[config.mk]
export PLATFORM = asap7
export DESIGN_NAME = rvne_layer_sequencer
export DESIGN_NICKNAME = d
export VERILOG_FILES = /design/src/rtl/rvne_pkg.sv /design/src/rtl/rvne_layer_sequencer_inst_pack.sv /design/src/rtl/rvne_layer_sequencer.sv
export SDC_FILE = /design/constraint.sdc
export NUM_CORES = 1
export LEC_CHECK = 0
export BUFFER_PORTS_ARGS = -buffer_cell BUFx2_ASAP7_75t_R
export CAP_MARGIN = 25
export CORE_UTILIZATION = 50
export CORNER = BC
export DETAILED_ROUTE_END_ITERATION = 16
export GPL_ROUTABILITY_DRIVEN = 0
export PLACE_DENSITY_LB_ADDON = 0.3
export SYNTH_ARGS = -nofsm -noshare
export SYNTH_HDL_FRONTEND = slang
export SYNTH_SLANG_ARGS = --single-unit
[constraint.sdc]
# times in ps, capacitances in fF
create_clock -name clk -period 255 [get_ports clk]
set_input_delay 63.75 -clock clk [delete_from_list [all_inputs] [get_ports clk]]
set_output_delay 63.75 -clock clk [all_outputs]
set_load 5 [all_outputs]
[src/rtl/rvne_pkg.sv]
// RVNE layer sequencer shared types: opcodes, funct3 codes,
// sequencer states and the latched command bundle.
package rvne_pkg;

   typedef enum logic [6:0] {
      OP_LOAD   = 7'b0000011,
      OP_STORE  = 7'b0100011,
      OP_R      = 7'b0110011,
      OP_BRANCH = 7'b1100011,
      OP_IMM    = 7'b0010011,
      OP_VLOAD  = 7'b0000010,
      OP_NEURO  = 7'b0110010
   } opcode_e;

   localparam logic [2:0] F3_NSR_ST = 3'b111;
   localparam logic [2:0] F3_NACC   = 3'b001;

   localparam logic [1:0] VL_RESERVED = 2'd3;

   typedef enum logic [2:0] {
      S_IDLE,
      S_SVR,
      S_WVR,
      S_NACC,
      S_NSR,
      S_DONE
   } seq_state_e;

   typedef struct packed {
      logic [1:0] vl;
      logic [4:0] base_w;
      logic [4:0] base_s;
      logic [4:0] base_o;
   } cmd_t;

endpackage

[src/rtl/rvne_layer_sequencer_inst_pack.sv]
// Combinational I/R-type instruction word packer.
// The caller selects format and supplies every field.
module rvne_inst_pack
   import rvne_pkg::*;
(
   input  logic        fmt_r,
   input  logic [6:0]  opcode,
   input  logic [2:0]  funct3,
   input  logic [6:0]  funct7,
   input  logic [4:0]  rd,
   input  logic [4:0]  rs1,
   input  logic [4:0]  rs2,
   input  logic [11:0] imm,
   output logic [31:0] word
);

   assign word = fmt_r ? {funct7, rs2, rs1, funct3, rd, opcode}
                       : {imm, rs1, funct3, rd, opcode};

endmodule

[src/rtl/rvne_layer_sequencer.sv]
// Expands a neuron-layer command into an SVR load followed by
// WVR/NACC/NSR triples, one per neuron, over valid/ready.
module rvne_layer_sequencer
   import rvne_pkg::*;
#(
   parameter int IMM_STRIDE = 16,
   parameter int N_W        = 6
) (
   input  logic           clk,
   input  logic           rst,
   input  logic           cmd_valid,
   output logic           cmd_ready,
   input  logic [N_W-1:0] cmd_n,
   input  logic [1:0]     cmd_vl,
   input  logic [4:0]     cmd_base_w,
   input  logic [4:0]     cmd_base_s,
   input  logic [4:0]     cmd_base_o,
   output logic           inst_valid,
   input  logic           inst_ready,
   output logic [31:0]    inst_data,
   output logic           done,
   output logic           err
);

   seq_state_e     state, nstate;
   cmd_t           cmd_q, ncmd;
   logic [N_W-1:0] n_q, nn;
   logic [N_W-1:0] i_q, ni;
   logic           nerr;
   logic           emit;

   logic        fmt_r;
   logic [6:0]  op;
   logic [2:0]  f3;
   logic [4:0]  rs1;
   logic [4:0]  rs2;
   logic [11:0] imm;
   logic [31:0] word;

   always_comb begin
      nstate = state;
      ncmd   = cmd_q;
      nn     = n_q;
      ni     = i_q;
      nerr   = 1'b0;
      unique case (state)
         S_IDLE: begin
            if (cmd_valid && cmd_ready) begin
               ncmd = '{vl: cmd_vl, base_w: cmd_base_w,
                        base_s: cmd_base_s, base_o: cmd_base_o};
               nn   = cmd_n;
               ni   = '0;
               if (cmd_vl == VL_RESERVED) begin
                  nstate = S_DONE;
                  nerr   = 1'b1;
               end else if (cmd_n == '0) begin
                  nstate = S_DONE;
               end else begin
                  nstate = S_SVR;
               end
            end
         end
         S_SVR:  if (inst_ready) nstate = S_WVR;
         S_WVR:  if (inst_ready) nstate = S_NACC;
         S_NACC: if (inst_ready) nstate = S_NSR;
         S_NSR: begin
            if (inst_ready) begin
               ni     = i_q + 1'b1;
               nstate = (i_q + 1'b1 < n_q) ? S_WVR : S_DONE;
            end
         end
         S_DONE:  nstate = S_IDLE;
         default: nstate = S_IDLE;
      endcase
   end

   // Fields come from the next state so the word is registered
   // alongside inst_valid and holds while stalled.
   always_comb begin
      fmt_r = 1'b0;
      op    = OP_VLOAD;
      f3    = 3'b000;
      rs1   = 5'd0;
      rs2   = 5'd0;
      imm   = 12'd0;
      unique case (nstate)
         S_SVR: begin
            f3  = 3'd3 + {1'b0, ncmd.vl};
            rs1 = ncmd.base_s;
         end
         S_WVR: begin
            f3  = {1'b0, ncmd.vl};
            rs1 = ncmd.base_w;
            imm = 12'(32'(ni) * 32'(IMM_STRIDE));
         end
         S_NACC: begin
            fmt_r = 1'b1;
            op    = OP_NEURO;
            f3    = F3_NACC;
         end
         S_NSR: begin
            fmt_r = 1'b1;
            op    = OP_R;
            f3    = F3_NSR_ST;
            rs1   = ncmd.base_o;
            rs2   = 5'(ni);
         end
         default: ;
      endcase
   end

   assign emit = (nstate == S_SVR) || (nstate == S_WVR) ||
                 (nstate == S_NACC) || (nstate == S_NSR);

   rvne_inst_pack u_pack (
      .fmt_r  (fmt_r),
      .opcode (op),
      .funct3 (f3),
      .funct7 (7'd0),
      .rd     (5'd0),
      .rs1    (rs1),
      .rs2    (rs2),
      .imm    (imm),
      .word   (word)
   );

   always_ff @(posedge clk) begin
      if (rst) begin
         state      <= S_IDLE;
         cmd_q      <= '0;
         n_q        <= '0;
         i_q        <= '0;
         cmd_ready  <= 1'b0;
         inst_valid <= 1'b0;
         inst_data  <= 32'd0;
         done       <= 1'b0;
         err        <= 1'b0;
      end else begin
         state      <= nstate;
         cmd_q      <= ncmd;
         n_q        <= nn;
         i_q        <= ni;
         cmd_ready  <= (nstate == S_IDLE);
         inst_valid <= emit;
         inst_data  <= emit ? word : 32'd0;
         done       <= (nstate == S_DONE);
         err        <= nerr;
      end
   end

endmodule

==> flow_results.org, run 1 <==
** Status
- Result of the run :: complete, but fails checks
- The final reports fail on setup timing.

** Global route
- Gr usage total :: 7.779%
- Wire length of the first global-routing pass :: 1.253 mm
- Entering global routing, the biggest net connects 18 pins.
- Total congestion overflow after global routing :: 0
- Vias in the first global route :: 2922

** Placed design
- Post-DP HPWL :: 590.7 um
- DP Area :: 47.55 um2
- I/O Buffers :: 52

** Power
- IR analysis of the VDD net gives a maximum drop of 7.251 mV.
- Final Total Pwr :: 1167 uW
- Power per Cell Area :: 22800 mW/mm2
- The analysis attributes to cell leakage a power of 0.03479 uW.

** Drt
- After detailed routing, the number of remaining DRC violations is 0.
- The final layout contains routed wiring with a total length of 766 um.
- Once detail routing completed, the nets flagged for antenna violations numbered 0.
- Average routed wire per standard cell :: 1.551 um
- Violation count after the first detailed-route iteration :: 75
- Using the TritonRoute via totals, the vias-per-cell ratio works out to 6.032.
- Routed vias :: 2980
- First-pass detailed-route iteration total :: 3

** Logic synthesis
- Summing the areas of all compound-gate instances in the mapped netlist gives 19.31% of the synthesized area.
- Ranking of synthesized cells by area :: DFFHQNx1_ASAP7_75t_R (39%), NOR2x1_ASAP7_75t_R (6.2%), INVx1_ASAP7_75t_R (5.6%), NAND2x1_ASAP7_75t_R (5.2%), BUFx2_ASAP7_75t_R (4.7%)
- Of all cell types, the one taking the most synthesized area is DFFHQNx1_ASAP7_75t_R.
- In the synthesized netlist the async set-or-reset flop fraction comes to 0%.
- The commonest cells after synthesis are DFFHQNx1_ASAP7_75t_R (57), INVx1_ASAP7_75t_R (54), NOR2x1_ASAP7_75t_R (30), BUFx2_ASAP7_75t_R (27), NAND2x1_ASAP7_75t_R (25).
- After synthesis the netlist holds a flip-flop and latch count of 57.
- Number of warning messages in the yosys log :: 1
- The cell area that synthesis handed to floorplanning was 42.12 um2.
- Synthesis produced 352 cells.
- Of the synthesized area, sequential elements account for 39.46%.
- Yosys top cell area share :: 39.46%
- A synthesized cell averages 0.1197 um2.
- Post-synthesis adder-cell area fraction :: 0%
- Of the total synthesized cell area, the portion taken by XOR and XNOR cells is 1.177%.
- Distinct cells, synth :: 30
- After synthesis, the largest family of logic cells by area is simple AND/OR/NAND/NOR gates.
- In the synthesized netlist the dominant register cell turns out to be DFFHQNx1_ASAP7_75t_R.
- The synthesized netlist devotes 27.31% of its cell area to simple gates.
- Most common cell in the synthesized netlist :: DFFHQNx1_ASAP7_75t_R

** Worst setup path
- In this run the worst path has a maximum fanout of 9.
- For this run, the slowest stage of the critical path takes 47 ps.
- The critical path is of the flop to flop type.
- Arrival time of data at the critical path endpoint :: 295 ps
- Required time of the worst setup path :: 289 ps
- The critical path goes through OR5x1 -> AND3x1 -> OR3x1 -> NOR2x1 -> OA21x2 -> OAI22x1 -> BUFx6f -> OR3x1 -> OA21x2 -> OAI21x1.
- Slowest stage cell, crit path :: OR5x1_ASAP7_75t_R
- STA classifies the critical path endpoint as a flop.
- Among cell families on the critical path, the largest total delay comes from simple AND/OR/NAND/NOR gates.
- In this run the worst setup path begins at i_q[1]$_SDFF_PP0_.
- The worst setup path is launched from a flop.
- The worst register-to-register path ends at inst_data[17]$_SDFF_PP0_.
- Buffers & Inverters on Critical Path :: 1
- Reg2Reg Depth :: 10
- In this run the register-to-register setup slack is -6 ps.
- Worst R2R Start :: i_q[1]$_SDFF_PP0_

** STA
- Based on the critical path, the design can be clocked at up to 3.838 GHz.
- Worst Tran Pin Value :: 61.92 ps
- The max-slew violation count was 0.
- Setup repair after global routing could not meet its margin everywhere.
- Tmin final :: 260.5 ps
- Final Hold Vio Count :: 0
- Final hold analysis gives a worst-case slack of 29.58 ps.
- Final period utilization :: 102.2%
- Setup TNS after final layout :: -28.64 ps
- Headroom to the max-slew limit came out at 80.65%.
- Least setup slack across all paths after layout :: -5.531 ps
- On the final layout, the worst clock skew is 4.017 ps.
- Setup Viol. Count Final :: 8

** Die
- Effective utilization at floorplan :: 51.80%
- Boundary Pins :: 63
- Num rows :: 33
- The die is 11.18 um wide.
- The core region is 81.31 um2.
- Die area :: 124.9 um2
- Vertical die dimension :: 11.18 um

** Clocking
- CTS Root Cell :: BUFx2_ASAP7_75t_R
- Clock tree synthesis found a total of 57 sinks.
- The clock passes through at most 2 buffers.
- Total CTS buffers :: 9
- CTS H-Tree Depth :: 3
- Clock transition at the register clock pins on the worst setup and hold paths after CTS :: 26 ps
- TritonCTS built the clock tree.
- For the worst-skew pair, the clock arrives at the later sink with an insertion delay of 45 ps.

** Finish
- With fillers left out, the area of the finished cells amounts to 51.19 um2.
- End-of-flow core utilization :: 62.96%
- Total of fill cells in the finished design :: 465
- Number of inserted diodes :: 0
- In the final layout, the share of cells above drive strength 1 is 39.02%.
- For this run, the post-layout net count is 450.
- Relative to the synthesized area, the layout overhead comes to 21.53%.

** Min path
- Counting instances, the worst hold path has a depth of 2.
- Worst Hold Endpoint :: err$_SDFF_PP0_
- The startpoint identified for the worst hold timing path is cmd_vl[0].
- Tightest Hold Check Type :: input pin to flop

** Flow run
- The tool flagged a number of max-cap violations equal to 0.
where the power goes:
| part | switching [uW] | internal (uW) |
|---|---|---|
| Combinational | 212 | 187 |
| Clock | 144 | 191 |
| Sequential | 22.5 | 410 |
| Total | 379 | 789 |
kinds of logic after synthesis:
group	Yosys count
xor+xnor	3
flops	57
buf+inv	89
simple gates	126
compound gates	76
other cells	1
metal layers:
metal	GRT usage [%]	routed length (um)	vias to the layer above
M5	2.866	39	0
M7	0	0	-
M1	-	-	1261
M6	0	0	0
M3	16.76	388	132
M4	3.344	59	41
M2	14.78	279	1546
what timing repair did:
item / 4_1_cts / 5_1_grt
setup buffers: 5 / 5
setup endpoints to repair: 7 / 20
resized for setup: 3 / 9
hold buffers: 0 / 0
pin swaps: 13 / 15
cell usage in the layout, fill, tap and decap left out, types with 3 or more instances in the layout:
cell type and count:
NAND2x1_ASAP7_75t_R 25, AND2x2_ASAP7_75t_R 12, OR2x2_ASAP7_75t_R 10, AO21x1_ASAP7_75t_R 21, AND2x4_ASAP7_75t_R 5, OA211x2_ASAP7_75t_R 13, BUFx2_ASAP7_75t_R 62, AND4x1_ASAP7_75t_R 3
AOI21x1_ASAP7_75t_R 7, AND3x1_ASAP7_75t_R 16, OA21x2_ASAP7_75t_R 18, DFFHQNx1_ASAP7_75t_R 57, BUFx3_ASAP7_75t_R 27, OAI21x1_ASAP7_75t_R 7, OR4x1_ASAP7_75t_R 3, NOR3x1_ASAP7_75t_R 4
TIELOx1_ASAP7_75t_R 10, INVx1_ASAP7_75t_R 54, BUFx6f_ASAP7_75t_R 6, AO32x1_ASAP7_75t_R 5, OR3x1_ASAP7_75t_R 13, NOR2x1_ASAP7_75t_R 28
per-stage QoR:
step	instances	setup slack [ps]
2_1_floorplan	361	-10.31
3_3_place_gp	468	-6.256
3_5_place_dp	468	-7.704
4_1_cts	489	-4.185
5_1_grt	494	-12.64
6_report	494	-5.531
sequential cells by signal, summed over array words and instances (netlist names):
name,count
inst_data,21
err,1
done,1
n_q,6
i_q,6
cmd_q,17
inst_valid,1
cmd_ready,1
state,3
cell type report:
| class | instances | area (um2) | area share (%) |
|---|---|---|---|
| multi-input combinational | 205 | 20.57 | 40.19 |
| timing repair buffer | 86 | 7.144 | 13.96 |
| clock inverter | 3 | 0.2916 | 0.5696 |
| sequential | 57 | 16.62 | 32.47 |
| tap | 66 | 1.925 | 3.760 |
| clock buffer | 13 | 1.837 | 3.589 |
| tie | 10 | 0.4374 | 0.8545 |
| inverter | 54 | 2.362 | 4.614 |
how the worst max path moves through the flow:
stage | end | slack [ps] | depth (start not counted)
after global placement | inst_data[17]$_SDFF_PP0_ | -6 | 9
final | inst_data[17]$_SDFF_PP0_ | -6 | 10
after detailed placement | inst_data[17]$_SDFF_PP0_ | -8 | 9
after CTS | inst_data[16]$_SDFF_PP0_ | -4 | 11
after global routing | inst_data[16]$_SDFF_PP0_ | -13 | 11
after floorplan | inst_data[17]$_SDFF_PP0_ | -10 | 12
Note: power is estimated with default switching activity, not from simulation.
==> run 2: changes to the inputs <==
Clock period 255 ps to 230 ps, I/O delays scaled along.
==> run 2 against run 1 <==
Against the previous run: the flow still finishes with violations (setup timing); setup slack got worse by 25 ps; sequential share of layout area decreased by 0.40 points; fmax about the same; register-to-register slack worse by 25 ps; die area stayed put; power is 4.6% higher; clock-buffer cell count up 1; combinational power increased by 18%; final cell count rose by 3.0%; critical path type unchanged; critical endpoint is now inst_data[15]$_SDFF_PP0_; highest routed layer unchanged.
==> flow_results.org, run 2 (synthesis results as in run 1) <==
** Status
- The run finished, with violations left.
- The final reports fail on setup timing.

** Finish
- Count of nets after finishing :: 466
- From synthesis to final layout, the design area changed by 23.05%.
- Of the cells placed in the final design, the portion with a size suffix greater than 1 is 41.31%.
- Number of inserted diodes :: 0
- The multi-input combinational cells in the finished layout cover a total of 20.35 um2.
- Max reg flops :: 21
- The finished layout holds 509 standard cells, fillers aside.
- Summing all flip-flop and latch instances after layout gives 16.62 um2.
- The largest registers in the layout are inst_data x21, cmd_q x17.
- In the layout the commonest cells are BUFx2_ASAP7_75t_R (62), DFFHQNx1_ASAP7_75t_R (57), INVx1_ASAP7_75t_R (54).
- Biggest register :: inst_data
- The library cell used most frequently in the layout, excluding fill and tap cells, is BUFx2_ASAP7_75t_R.
- Fill cells in the final layout number 459.

** Placed design
- Post-DP HPWL :: 583.1 um
- Dpl ws :: -35.44 ps
- Placed cells :: 484
- Port buffering added 52 buffers.

** Worst setup path
- Critical path class :: flop to flop
- Nature of the critical path endpoint :: flop
- For the worst setup path, the data arrival time is 294 ps.
- Sequence of cells on the critical path :: OR5x2 -> AND3x1 -> AO21x1 -> NOR3x1 -> NOR2x1 -> OR3x2 -> BUFx6f -> OR3x1 -> OA21x2 -> OAI21x1
- Slowest stage cell, crit path :: OR5x2_ASAP7_75t_R
- Grouping stages by cell kind, the critical path spends the most delay in simple AND/OR/NAND/NOR gates.
- Along the worst path, the maximum fanout reaches 7.
- In this run the number of cells on the critical path is 10.
- The worst register-to-register path has a depth of 10.
- On the worst path, the slowest cell contributes a delay of 51 ps.
- Data on the critical path is required at its endpoint by 263 ps.
- Category of the worst setup path launch point :: flop
- Buffers & Inverters on Critical Path :: 1

** Min path
- Tightest Hold Check Type :: input pin to flop
- The worst hold path passes through 2 cells.

** Die
- Effective utilization at floorplan :: 51.80%
- From bottom edge to top edge, the die measures 11.18 um.
- During I/O placement, the number of pins put on the boundary was 63.
- The floorplan step set the die width to 11.18 um.
- Die area :: 124.9 um2
- Row generation in the floorplan step produced 33 rows.
- Standard cell core area :: 81.31 um2

** Global route
- Wire length of the first global-routing pass :: 1.215 mm
- Entering global routing, the biggest net connects 18 pins.
- Global routing used 7.524% of the available tracks.
- Total congestion overflow after global routing :: 0
- Vias in the first global route :: 2820

** Power
- Final Total Pwr :: 1221 uW
- Power per Cell Area :: 23560 mW/mm2
- Peak supply drop :: 7.881 mV
- Summed over all cells, the static leakage comes to 0.03556 uW.

** Clocking
- After clock tree synthesis, the flow added hold-fix buffers numbering 0.
- The longest clock path from root to sink contains 2 buffers.
- Clock transition at the register clock pins on the worst setup and hold paths after CTS :: 21 ps
- CTS Root Cell :: BUFx2_ASAP7_75t_R
- The H-tree was split into 3 levels.
- The clock drives 57 sinks.
- TritonCTS built the clock tree.
- Total CTS buffers :: 9
- The clock reaches the later pin of the worst-skew pair after 44 ps.

** STA
- For the pin with the worst max-slew slack, the measured transition is 63.20 ps.
- Headroom to the max-slew limit came out at 80.25%.
- Worst clock skew :: 3.839 ps
- Count of final max-slew check failures :: 0
- Achievable clock frequency :: 3.838 GHz
- Tmin final :: 260.6 ps
- The hold violation total from the final report is 0.
- RSZ-0062 raised after global routing :: yes
- The final critical path takes up 113.3% of the cycle.
- Setup slack on the critical path of the routed design comes to -30.58 ps.
- Setup Viol. Count Final :: 27

** Drt
- Dividing the detail-routed wire length by the instance count gives 1.442 um.
- Highest metal layer with signal wires :: M5
- In the routed design, unresolved DRC markers number 0.
- First-pass detailed-route iteration total :: 3
- Routed vias :: 3033
- After the first detailed-routing iteration, the DRC count stood at 92.
- The routed design uses 311 um of M3 wire.
- Routed M2 length :: 303 um
- Detailed routing placed a total of 87 um of wire on M4.
- After detailed routing, the total wire length is 734 um.
- The detail route stage leaves a number of antenna-violating nets equal to 0.
- Vias per Instance :: 5.959

** Flow run
- The tool flagged a number of max-cap violations equal to 0.
-- run 2: path summary, 6_finish.rpt --
path,start,endpoint,slack (ps)
setup / recovery,i_q[1]$_SDFF_PP0_,inst_data[15]$_SDFF_PP0_,-31
hold / removal,cmd_n[0],n_q[0]$_SDFFE_PP0P_,32
setup reg to reg,i_q[1]$_SDFF_PP0_,inst_data[15]$_SDFF_PP0_,-31
hold reg to reg,cmd_q[8]$_SDFF_PP0_,cmd_q[8]$_SDFF_PP0_,45
-- run 2: through the flow --
stage | hold WS [ps] | util, % | cell area (um2) | TNS, ps
after floorplan | 43.33 | - | 42.53 | -499.2
after global placement | 44.62 | 60.34 | 49.06 | -563.6
after detailed placement | 44.83 | 60.34 | 49.06 | -665.9
after CTS | 31.64 | 63.46 | 51.60 | -553.5
after global routing | 29.55 | 63.74 | 51.83 | -692.0
final | 32.35 | 63.74 | 51.83 | -557.6
-- run 2: report_power, final --
group          leakage [uW]  internal (uW)  switching, uW
sequential          0.00934            455           22.8
clock               0.00111            138            133
combinational        0.0251            230            241
total                0.0356            824            397
-- run 2: worst register-to-register path: cells and delay by family, from the launching register on --
| kind | cells | stage delay, ps |
|---|---|---|
| flip-flops | 1 | 46 |
| buffers and inverters | 1 | 17 |
| AO/OA/AOI/OAI | 3 | 40 |
| AND/OR/NAND/NOR | 6 | 147 |
-- run 2: area by class of cell --
| class | instances | share of cell area (%) |
|---|---|---|
| Timing Repair Buffer | 102 | 16.65 |
| Inverter | 54 | 4.557 |
| Clock buffer | 14 | 2.757 |
| Clock inverter | 1 | 0.1406 |
| Tap cell | 66 | 3.713 |
| Tie cell | 10 | 0.8439 |
| Sequential cell | 57 | 32.07 |
| Multi-Input combinational cell | 205 | 39.27 |
-- run 2: layer usage --
layer,GRT usage (%),up-vias
M7,0,-
M6,0,0
M5,3.102,0
M4,3.312,36
M3,13.09,176
M2,17.63,1530
M1,-,1291
-- run 2: repair_timing --
action	CTS	global route
cloned	1	0
setup buffers	7	2
pin swaps	2	6
endpoints found under the setup margin	27	27
gates resized for setup	7	1
==> run 3: changes to the inputs <==
Settings changed: SETUP_SLACK_MARGIN set to 10.0.
==> run 3 against run 2 <==
Against the previous run: the run still ends with setup timing unresolved; critical endpoint unchanged; hold slack lost 0.38 ps; power shrank 2.5%; sequential share of layout area up 0.60 points; wire length increased by 3.0%; sequential power about the same; critical path type unchanged; via count down 0.69%; design area shrank 1.8%.
==> flow_results.org, run 3 (synthesis results as in run 1) <==
** Min path
- The worst hold path terminates at i_q[5]$_SDFF_PP0_.
- Cell depth of the worst hold path :: 2
- The worst hold path begins at rst.
- Tightest Hold Check Type :: input pin to flop

** STA
- Final period utilization :: 112.2%
- Clock skew on the completed layout was measured at 3.380 ps.
- Final Hold Vio Count :: 0
- Setup TNS after final layout :: -424.3 ps
- Worst rel slew slack :: 85.54%
- Hold timing on the final database bottoms out at a slack of 31.98 ps.
- Tmin final :: 258.1 ps
- Setup violations remaining at the end of the flow were counted as 25.
- Achievable clock frequency :: 3.874 GHz
- RSZ-0062 raised after global routing :: yes
- Count of final max-slew check failures :: 0
- Setup slack on the critical path of the routed design comes to -28.14 ps.
- Worst Tran Pin Value :: 46.27 ps

** Finish
- Area overhead of the layout relative to synthesis :: 20.80%
- Commonest non-fill, non-tap cells in the layout :: BUFx2_ASAP7_75t_R (62), DFFHQNx1_ASAP7_75t_R (57), INVx1_ASAP7_75t_R (54)
- Regs by FF count :: inst_data x21, cmd_q x17
- The net count of the finished layout is 456.
- Once layout is complete, the cells apart from fillers number 499.
- Commonest non-fill, non-tap cell in the layout :: BUFx2_ASAP7_75t_R
- Of the cells placed in the final design, the portion with a size suffix greater than 1 is 39.49%.
- Biggest register :: inst_data
- Max reg flops :: 21
- The number of antenna diodes in the final layout is 0.

** Die
- In this run the standard cell core region covers 81.31 um2.
- During I/O placement, the number of pins put on the boundary was 63.
- The die is 11.18 um wide.
- Once the floorplan was initialized, standard cells occupied 51.80% of the core.
- Num rows :: 33
- Die area :: 124.9 um2
- From bottom edge to top edge, the die measures 11.18 um.

** Clocking
- Clock transition at the register clock pins on the worst setup and hold paths after CTS :: 20 ps
- Buffers inserted during clock tree synthesis total 9.
- TritonCTS built the clock tree.
- The clock drives 57 sinks.
- Number of buffers between clock root and the deepest sink :: 2
- CTS Root Cell :: BUFx2_ASAP7_75t_R
- CTS H-Tree Depth :: 3
- Clock latency on the worst-skew pair, taken at its later pin, is 43 ps.

** Drt
- Vias per Instance :: 6.036
- For this block, wires on M2 add up to 298 um.
- Remaining antenna violation count :: 0
- Detailed Route WL :: 756 um
- Dividing the detail-routed wire length by the instance count gives 1.515 um.
- Post-route DRC :: 0
- Wire segments on M4 add up to 80 um in the final route.
- The routed design uses 350 um of M3 wire.
- Violation count after the first detailed-route iteration :: 57
- Routed vias :: 3012
- The first TritonRoute pass finished after 3 iterations.

** Placed design
- I/O Buffers :: 52
- Timing analysis after detailed placement gives a worst setup slack of -31.27 ps.
- The wire-length estimate of the detail-placed layout is 584.8 um.
- Including well taps, the total number of placed cells is 478.

** Worst setup path
- Nature of the critical path endpoint :: flop
- Sequence of cells on the critical path :: OR4x2 -> NAND2x1 -> AND4x1 -> NOR3x1 -> NAND2x1 -> OAI22x1 -> BUFx6f -> OR3x1 -> OA21x2 -> OAI21x1
- The worst register-to-register path has a depth of 10.
- The setup path with the least slack is of type flop to flop.
- Among the stages of the critical path, the cell type that occurs most often is NAND2x1_ASAP7_75t_R.
- Arrival time of data at the critical path endpoint :: 291 ps
- In this run the critical register-to-register path is launched from i_q[2]$_SDFF_PP0_.
- Largest stage delay on the critical path :: 47 ps
- Largest fanout of any net on the critical path :: 10
- At the worst endpoint, the required time is 263 ps.
- STA classifies the critical path startpoint as a flop.
- The worst register-to-register path ends at inst_data[15]$_SDFF_PP0_.
- In this run the register-to-register setup slack is -28 ps.
- The largest individual stage delay along the critical path comes from the cell DFFHQNx1_ASAP7_75t_R.

** Status
- The final reports fail on setup timing.
- Result of the run :: complete, but fails checks

** Power
- Summed over all cells, the static leakage comes to 0.03460 uW.
- Across the VDD grid, the largest voltage drop is 5.969 mV.
- Power per Cell Area :: 23400 mW/mm2

** Global route
- The first global-routing pass estimated 1.217 mm of wire.
- The number of global-route vias before repair came to 2793.
- Entering global routing, the biggest net connects 19 pins.
- Total congestion overflow after global routing :: 0
- Global routing consumed, over all layers together, 7.570% of the routing resources.

** Flow run
- Max-capacitance violation count :: 0
run 3: cell count changes in the layout (fill, tap and decap cells not counted):
| cell | previous run | this run |
|---|---|---|
| NAND2x1_ASAP7_75t_R | 24 | 25 |
| OR5x2_ASAP7_75t_R | 1 | 0 |
| BUFx3_ASAP7_75t_R | 42 | 32 |
| OR5x1_ASAP7_75t_R | 0 | 1 |
| NAND2x2_ASAP7_75t_R | 1 | 0 |
run 3: stage by stage:
step                power [uW]  util (%)  instance area [um2]
global placement         917.2     59.64                48.49
detailed placement       918.9     59.64                48.49
global route              1225     62.58                50.88
finish                    1191     62.58                50.88
floorplan                850.3         -                42.54
CTS                       1186     62.26                50.62
run 3: how the worst max path moves through the flow:
stage | startpoint | endpoint | slack (ps)
2_1_floorplan | i_q[1]$_SDFF_PP0_ | inst_data[17]$_SDFF_PP0_ | -35
5_1_grt | i_q[0]$_SDFF_PP0_ | inst_data[17]$_SDFF_PP0_ | -35
6_report | i_q[2]$_SDFF_PP0_ | inst_data[15]$_SDFF_PP0_ | -28
3_5_place_dp | cmd_n[3] | inst_data[16]$_SDFF_PP0_ | -31
3_3_place_gp | cmd_n[3] | inst_data[17]$_SDFF_PP0_ | -32
4_1_cts | i_q[0]$_SDFF_PP0_ | inst_data[15]$_SDFF_PP0_ | -25
run 3: metal layers:
metal	track usage (%)	vias up	part of all wire, %
M7	0	-	0
M6	0	0	0
M5	2.697	0	3.4
M4	3.214	35	11
M3	14.39	167	46
M2	16.77	1538	39
M1	-	1272	-
run 3: cell type report:
cell class | count | area, um2
Clock buffer | 14 | 1.429
Sequential cell | 57 | 16.62
Fill cell | 448 | 30.43
Tie cell | 10 | 0.4374
Tap cell | 66 | 1.925
Clock inverter | 1 | 0.07290
Timing Repair Buffer | 92 | 7.757
Inverter | 54 | 2.362
Multi-Input combinational cell | 205 | 20.28
run 3: timing repair:
item | in CTS | in global routing
setup buffers | 5 | 1
pin swaps | 4 | 4
setup endpoints to repair | 27 | 27
hold buffers | 0 | 0
resized for setup | 3 | 4
run 3: power breakdown:
part / switching [uW] / internal (uW) / total [uW] / leakage, uW
Sequential: 23.6 / 455 / 479 / 0.00934
Combinational: 234 / 207 / 441 / 0.0242
Clock: 133 / 138 / 272 / 0.00111
Total: 390 / 800 / 1190 / 0.0346
run 3: critical path: cells and delay by family (launching register included):
kind	cells	cell delay (ps)
AOI/OAI and AO/OA	3	39
buffers and inverters	1	19
DFF	1	47
and+or+nand+nor	6	138
